### src/rtl/xor_parity_rx.sv
// xor_parity_rx
//   Receive side of the XOR-parity serial link. It collects DATA_W data bits
//   (LSB first) and then one parity bit. It recomputes the XOR of the data bits
//   and presents the word with a parity-error flag on a valid/ready port.
//
// Parameters
//   DATA_W : data bits per frame (2..32)
//   ODD    : 0 = even parity, 1 = odd parity
//
// Ports
//   clk, rst   : clock and synchronous active-high reset
//   bit_in     : serial line bit, qualified by bit_valid
//   bit_valid  : bit_in carries a line bit this cycle
//   sof        : with bit_valid, marks the current bit as data bit 0
//   out_data   : received word, bit 0 = first bit received
//   out_perr   : parity mismatch for the word on out_data
//   out_valid  : out_data/out_perr hold a word not yet accepted
//   out_ready  : consumer accepts the word when out_valid is also 1
//   overrun    : sticky flag, a completed frame was dropped (output occupied)
//   busy       : a frame is in progress
module xor_parity_rx #(
  parameter int DATA_W = 8,
  parameter bit ODD    = 1'b0
) (
  input  logic              clk,
  input  logic              rst,
  input  logic              bit_in,
  input  logic              bit_valid,
  input  logic              sof,
  output logic [DATA_W-1:0] out_data,
  output logic              out_perr,
  output logic              out_valid,
  input  logic              out_ready,
  output logic              overrun,
  output logic              busy
);

  // Wide enough to hold DATA_W itself, so the increment after the last data
  // bit cannot wrap.
  localparam int CNT_W = $clog2(DATA_W + 1);

  typedef enum logic [1:0] {
    IDLE = 2'd0,
    DATA = 2'd1,
    PAR  = 2'd2
  } state_t;

  state_t              state_reg;
  logic [CNT_W-1:0]    cnt_reg;
  logic                xor_reg;
  logic [DATA_W-1:0]   shift_reg;
  logic [DATA_W-1:0]   shift_next;
  logic [DATA_W-1:0]   out_data_reg;
  logic                out_perr_reg;
  logic                out_valid_reg;
  logic                overrun_reg;

  logic                start_bit;
  logic                data_bit;
  logic                par_bit;
  logic                last_data;
  logic                wr_en;
  logic [CNT_W-1:0]    wr_pos;
  logic                frame_perr;
  logic                slot_free;

  // sof with bit_valid restarts the frame in any state. A partial frame is
  // abandoned without raising any flag.
  assign start_bit  = bit_valid & sof;
  assign data_bit   = bit_valid & ~sof & (state_reg == DATA);
  assign par_bit    = bit_valid & ~sof & (state_reg == PAR);
  assign last_data  = data_bit & (cnt_reg == CNT_W'(DATA_W - 1));

  assign wr_en      = start_bit | data_bit;
  assign wr_pos     = start_bit ? '0 : cnt_reg;

  assign frame_perr = xor_reg ^ bit_in ^ ODD;

  // The output register can take a new word if it is empty, or if its current
  // word is accepted in this same cycle.
  assign slot_free  = ~out_valid_reg | out_ready;

  // Each shift-register bit is loaded only when its own position is written.
  // The other bits keep their values.
  generate
    for (genvar gi = 0; gi < DATA_W; gi++) begin : g_shift
      assign shift_next[gi] = (wr_en && (wr_pos == CNT_W'(gi))) ? bit_in
                                                                 : shift_reg[gi];
    end
  endgenerate

  always_ff @(posedge clk) begin
    if (rst) begin
      state_reg     <= IDLE;
      cnt_reg       <= '0;
      xor_reg       <= 1'b0;
      shift_reg     <= '0;
      out_data_reg  <= '0;
      out_perr_reg  <= 1'b0;
      out_valid_reg <= 1'b0;
      overrun_reg   <= 1'b0;
    end else begin
      shift_reg <= shift_next;

      // Frame sequencing.
      if (start_bit) begin
        state_reg <= DATA;
        cnt_reg   <= CNT_W'(1);
        xor_reg   <= bit_in;
      end else if (data_bit) begin
        cnt_reg <= cnt_reg + CNT_W'(1);
        xor_reg <= xor_reg ^ bit_in;
        if (last_data) begin
          state_reg <= PAR;
        end
      end else if (par_bit) begin
        state_reg <= IDLE;
        cnt_reg   <= '0;
        xor_reg   <= 1'b0;
      end

      // Output register and handshake.
      if (par_bit) begin
        if (slot_free) begin
          out_data_reg  <= shift_reg;
          out_perr_reg  <= frame_perr;
          out_valid_reg <= 1'b1;
        end else begin
          overrun_reg <= 1'b1;
        end
      end else if (out_valid_reg && out_ready) begin
        out_valid_reg <= 1'b0;
      end
    end
  end

  assign out_data  = out_data_reg;
  assign out_perr  = out_perr_reg;
  assign out_valid = out_valid_reg;
  assign overrun   = overrun_reg;
  assign busy      = (state_reg != IDLE);

endmodule

### config.mk
export PLATFORM = ihp-sg13g2
export DESIGN_NAME = xor_parity_rx
export DESIGN_NICKNAME = d
export VERILOG_FILES = /design/src/rtl/xor_parity_rx.sv
export SDC_FILE = /design/constraint.sdc
export NUM_CORES = 1
export LEC_CHECK = 0
export BUFFER_PORTS_ARGS = -buffer_cell sg13g2_buf_2
export CORE_AREA = 20 20 112 115
export DETAILED_ROUTE_END_ITERATION = 6
export DIE_AREA = 0 0 132 135
export GPL_TIMING_DRIVEN = 1
export SLEW_MARGIN = 20
export SYNTH_ARGS = -nofsm -noshare
export SYNTH_HDL_FRONTEND = slang
export SYNTH_SLANG_ARGS = --single-unit
### constraint.sdc
create_clock -name clk -period 0.9 [get_ports clk]
set_input_delay 0 -clock clk [delete_from_list [all_inputs] [get_ports clk]]
set_output_delay 0 -clock clk [all_outputs]
set_load 0.01 [all_outputs]
==> impl_metrics.env, run 1 <==
export IMPL_status="complete, but fails checks"
export IMPL_violations="setup timing"
export IMPL_detail_route_antenna_nets=0
export IMPL_p_per_area_mw_per_mm2=692
export IMPL_min_path_type="input port to flip-flop"
export IMPL_cts_tree="done"
export IMPL_grt_pass1_vias=1152
export IMPL_fin_ws_ps=-17.1
export IMPL_clkSinkCount=26
export IMPL_yosysSeqAreaShare_pct=53.9
export IMPL_io_buffers=17
export IMPL_clk_latency_ps=190
export IMPL_ioPinCount=18
export IMPL_worstHoldStart="bit_in"
export IMPL_ys_ff_latch=26
export IMPL_cellLeakagePower_nw=332
export IMPL_drt_initial_drc_count=71
export IMPL_num_vias=1138
export IMPL_hold_slack_ps=20.9
export IMPL_yosys_warnings=1
export IMPL_final_util_pct=37.5
export IMPL_max_freq_ghz=1.09
export IMPL_slew_violations=0
export IMPL_detail_route_wl_per_cell_um=19.3
export IMPL_criticalPathCategory="flip-flop to flip-flop"
export IMPL_drt_total_wl_um=4260
export IMPL_grt_max_degree=9
export IMPL_cp_startpoint="cnt_reg[1]$_SDFFE_PP0P_"
export IMPL_grt_util_all_layers_pct=3.49
export IMPL_peakVddDrop_mv=4.87
export IMPL_max_slew_margin_pct=92.9
export IMPL_max_slew_worst_pin_slew_ps=179
export IMPL_tap_cells=0
export IMPL_drcViolationCount=0
export IMPL_core_mm2=0.00832
export IMPL_antenna_found_initial=0
export IMPL_synthCells=139
export IMPL_layout_nets=227
export IMPL_dp_final_hpwl_um=3160
export IMPL_total_power_mw=2.16
export IMPL_dr_pass1_iters=4
export IMPL_place_gp_congestion=0.477
export IMPL_cts_buffers=5
export IMPL_cts_htree_levels=2
export IMPL_cp_start_kind="flip-flop"
export IMPL_path_max_fanout=5
export IMPL_reg2reg_from="cnt_reg[1]$_SDFFE_PP0P_"
export IMPL_wl_metal4_um=78
export IMPL_finalSetupViolCount=5
export IMPL_layout_drive_gt1_share_pct=22.2
export IMPL_grt_pass1_wl_um=6880
export IMPL_cp_arrival_ps=990
export IMPL_n_antenna_cell=0
export IMPL_cp_required_ps=970
export IMPL_fin_skew_ps=5.31
export IMPL_drv_fanout=0
export IMPL_dp_cells=202
export IMPL_synth_cell_types=22
export IMPL_layout_min_cycle_time_ps=917
export IMPL_hold_viol_final=0
export IMPL_clockBufferDepth=2
export IMPL_overflow=0
export IMPL_drt_metal2_wl_um=2420
export IMPL_chipWidth_um=132
export IMPL_layout_cells_non_filler=221
export IMPL_postSynthAreaPerCell_um2=17.0
export IMPL_clkTransAtPathRegs_ps=50
export IMPL_via_per_inst=5.15
export IMPL_dieHeight_um=135
export IMPL_cts_root_buffer="buf_4"
export IMPL_rsz0062_at_grt="yes"
export IMPL_fin_tns_setup_ps=-48.7
export IMPL_yosysTopAreaCell="dfrbpq_1"
export IMPL_row_count=24
export IMPL_route_metal3_wl_um=1770
export IMPL_die_area_mm2=0.0178
export IMPL_synth_cell_area_mm2=0.00236
export IMPL_syn_to_final_growth_pct=31.9
export IMPL_start_util_pct=28.4
export IMPL_end_kind="flip-flop"
export IMPL_synth_top_area_share_pct=53.9
export IMPL_min_period_over_period_pct=102
export IMPL_max_cap_viol_count=0
export IMPL_synthTopCellsByArea="dfrbpq_1 54%, a21oi_1 7.3%, nand2_1 7.1%"
## critical path: stages (launching register included)
cell	delay, ps
dfrbpq_2	190
nor2b_2	150
buf_1	100
nand4_1	110
mux2_1	160
nor2b_1	80
## worst paths after layout
path                               end  slack, ps  cells after the start
max          shift_reg[2]$_SDFFE_PP0P_        -20                      5
min               xor_reg$_SDFFE_PP0P_         20                      3
max reg2reg  shift_reg[2]$_SDFFE_PP0P_        -20                      5
min reg2reg   out_data[7]$_SDFFE_PP0P_        300                      2
## kinds of logic (layout without fill, tap and decap cells)
kind of cell	after synthesis	after routing	synth area share, %
flip-flops	26	26	53.9
XOR/XNOR	1	1	0.614
other	1	26	0.307
AO/OA/AOI/OAI	23	23	8.91
AND/OR/NAND/NOR	72	72	26.7
buffers and inverters	7	64	2.61
multiplexers	9	9	6.91
## power breakdown
| part | internal [mW] | switching, mW | total (mW) |
|---|---|---|---|
| combinational | 0.0469 | 0.0685 | 0.115 |
| sequential | 1.57 | 0.00715 | 1.58 |
| clock | 0.212 | 0.249 | 0.461 |
| total | 1.83 | 0.324 | 2.16 |
## per-layer routing
| metal | part of all wire (%) | track usage [%] | up-vias |
|---|---|---|---|
| Metal1 | - | - | 637 |
| Metal2 | 57 | 9.14 | 488 |
| Metal3 | 41 | 5.36 | 13 |
| Metal4 | 1.8 | 0 | 0 |
| Metal5 | 0 | 0 | - |
## metrics by stage
stage	worst slack, ps	area [um2]
finish	-17.1	3120
global route	-67.9	3120
CTS	-15.8	3030
detailed placement	-61.7	2860
global placement	-30.9	2860
floorplan	0.205	2540
## final cells by class
type | count | area (um2)
Clock buffer | 5 | 72.6
Clock inverter | 2 | 10.9
Fill cell | 558 | 5200
Inverter | 3 | 16.3
Multi-Input combinational cell | 105 | 1060
Sequential cell | 26 | 1280
Tie cell | 26 | 189
Timing Repair Buffer | 54 | 483
## layout by cell type, fill, tap and decap left out, drive strengths merged, types with 5 or more instances in the layout
master | netlist | routed
dfrbpq | 26 | 26
a21oi | 19 | 19
nor2 | 6 | 6
buf | 4 | 58
nand4 | 6 | 6
mux2 | 9 | 9
nand2 | 23 | 23
nand3 | 6 | 6
nor2b | 17 | 17
tiehi | 1 | 26
inv | 3 | 5
nand2b | 7 | 7
## cell usage after synthesis, drive strengths merged
cell type	count
xor2	1
and3	1
a21oi	19
nand2	23
inv	3
nand4	6
nor3	3
dfrbpq	26
nand3	6
o21ai	3
nor2	6
and2	2
nand2b	7
nor4	1
a22oi	1
mux2	9
nor2b	17
tiehi	1
buf	4
## timing repair
| action | in CTS | in global routing |
|---|---|---|
| hold buffers | 1 | 0 |
| hold endpoints to repair | 2 | 0 |
| gates resized for setup | 12 | 11 |
| endpoints found under the setup margin | 8 | 22 |
| setup buffers | 3 | 9 |
| pin swaps | 4 | 10 |
Power figures use the tool's default switching activity.
==> run 2, diff against run 1 <==
- PLACE_DENSITY: not set -> 0.46
==> run 2 against run 1 <==
Compared with the run above:
- the run still ends with setup timing unresolved
- clock skew barely moved
- final cell count fell by 4.1%
- flip-flop and latch count did not move
- critical path depth fell by 1
- total power fell by 0.35%
- routed wire length rose by 0.75%
- clock power barely moved
- core utilization fell by 0.83 points
- worst setup slack improved by 14 ps
- non-clock buffer count fell by 9
- critical endpoint is now shift_reg[6]$_SDFFE_PP0P_
==> impl_metrics.env, run 2 (same netlist as run 1, synthesis figures left out) <==
export IMPL_status="complete, but fails checks"
export IMPL_violations="setup timing"
export IMPL_seqCellArea_mm2=0.00128
export IMPL_min_period_over_period_pct=100
export IMPL_via_per_inst=5.11
export IMPL_place_gp_congestion=0.477
export IMPL_clk_latency_ps=200
export IMPL_chipWidth_um=132
export IMPL_cp_arrival_ps=980
export IMPL_clockBufferDepth=2
export IMPL_cts_tree="done"
export IMPL_detail_route_wl_per_cell_um=20.3
export IMPL_dp_cells=201
export IMPL_clkSinkCount=26
export IMPL_cts_htree_levels=2
export IMPL_syn_to_final_growth_pct=29.0
export IMPL_num_vias=1083
export IMPL_pre_cts_ws_ps=-74.0
export IMPL_cts_root_buffer="buf_4"
export IMPL_r2r_cells=4
export IMPL_r2r_end="shift_reg[6]$_SDFFE_PP0P_"
export IMPL_end_kind="flip-flop"
export IMPL_drt_metal2_wl_um=2480
export IMPL_rsz0062_at_grt="yes"
export IMPL_route_metal3_wl_um=1800
export IMPL_drt_initial_drc_count=36
export IMPL_peakVddDrop_mv=3.00
export IMPL_grt_max_degree=9
export IMPL_grt_pass1_wl_um=7030
export IMPL_hold_slack_ps=19.6
export IMPL_row_count=24
export IMPL_fin_skew_ps=5.31
export IMPL_hold_viol_final=0
export IMPL_start_util_pct=28.4
export IMPL_reg2reg_from="state_reg[0]$_SDFFE_PP0P_"
export IMPL_dp_final_hpwl_um=3330
export IMPL_slew_violations=0
export IMPL_overflow=0
export IMPL_max_freq_ghz=1.11
export IMPL_total_power_mw=2.15
export IMPL_drv_fanout=0
export IMPL_final_common_cell="tiehi"
export IMPL_hold_path_end="xor_reg$_SDFFE_PP0P_"
export IMPL_drcViolationCount=0
export IMPL_fin_ws_ps=-3.52
export IMPL_final_cell_mix="26 x tiehi, 22 x buf_1, 21 x nand2_1, 21 x dfrbpq_1, 19 x buf_2"
export IMPL_layout_min_cycle_time_ps=904
export IMPL_max_slew_margin_pct=92.3
export IMPL_r2r_slack_ps=-4
export IMPL_max_cap_viol_count=0
export IMPL_max_slew_worst_pin_slew_ps=193
export IMPL_criticalPathCategory="flip-flop to flip-flop"
export IMPL_drt_total_wl_um=4300
export IMPL_n_antenna_cell=0
export IMPL_detail_route_antenna_nets=0
export IMPL_cp_start_kind="flip-flop"
export IMPL_finalSetupViolCount=1
export IMPL_cts_buffers=5
export IMPL_die_area_mm2=0.0178
export IMPL_layout_cells_non_filler=212
export IMPL_clkTransAtPathRegs_ps=50
export IMPL_grt_util_all_layers_pct=3.61
export IMPL_dieHeight_um=135
export IMPL_layout_drive_gt1_share_pct=22.2
export IMPL_grt_pass1_vias=1186
export IMPL_min_path_cells=3
export IMPL_wl_metal4_um=18
export IMPL_tap_cells=0
export IMPL_cp_required_ps=980
export IMPL_core_mm2=0.00832
export IMPL_dr_pass1_iters=4
export IMPL_cellLeakagePower_nw=336
export IMPL_top_layer="Metal4"
export IMPL_path_max_fanout=5
export IMPL_ioPinCount=18
export IMPL_min_path_type="input port to flip-flop"
export IMPL_worstHoldStart="bit_in"
export IMPL_multi_input_comb_area_mm2=0.00107
export IMPL_p_per_area_mw_per_mm2=706
export IMPL_cp_startpoint="state_reg[0]$_SDFFE_PP0P_"
export IMPL_io_buffers=17
export IMPL_antenna_found_initial=0
export IMPL_fillers=558
export IMPL_layout_nets=218
-- run 2: changes by cell type in the layout (fill, tap and decap cells not counted), sizes merged --
cell  delta
buf      -9
-- run 2: through the flow --
stage,setup TNS [ps],utilization [%],area [um2]
finish,-3.52,36.6,3050
global route,-424,36.6,3050
CTS,-6.43,36.0,2990
detailed placement,-350,34.3,2850
global placement,-393,34.3,2850
floorplan,0,-,2540
-- run 2: cell type report --
| type | count | area share [%] |
|---|---|---|
| sequential | 26 | 42.1 |
| timing repair buffer | 45 | 13.5 |
| clock buffer | 5 | 2.38 |
| clock inverter | 2 | 0.357 |
| inverter | 3 | 0.536 |
| tie | 26 | 6.19 |
| multi-input combinational | 105 | 35.0 |
-- run 2: where the power goes --
group          switching [mW]  internal [mW]
clock network           0.249          0.212
logic                  0.0650         0.0431
registers             0.00654           1.57
total                   0.320           1.83
-- run 2: worst max path at each step --
stage                                 to  slack (ps)  cells after the start
2_1_floorplan  shift_reg[2]$_SDFFE_PP0P_         0.2                      4
3_3_place_gp   shift_reg[4]$_SDFFE_PP0P_         -60                      4
3_5_place_dp   shift_reg[4]$_SDFFE_PP0P_         -70                      4
4_1_cts        shift_reg[4]$_SDFFE_PP0P_          -4                      4
5_1_grt        shift_reg[6]$_SDFFE_PP0P_         -70                      4
6_report       shift_reg[6]$_SDFFE_PP0P_          -4                      4
-- run 2: what timing repair did --
action	in CTS	in global routing
pin swaps	5	7
setup buffers	3	0
endpoints found under the hold margin	2	0
hold buffers	1	0
resized for setup	6	14
endpoints found under the setup margin	17	21
gates cloned	0	0
-- run 2: critical path, stage by stage (launching register included) --
cell and delay (ps):
dfrbpq_2 210, nor2b_2 150, nand4_1 180, mux2_1 170
nor2b_1 80
-- run 2: routing by layer --
layer	global-route usage (%)	vias to the layer above
Metal1	-	613
Metal4	0	0
Metal3	5.40	8
Metal2	9.63	462
Metal5	0	-
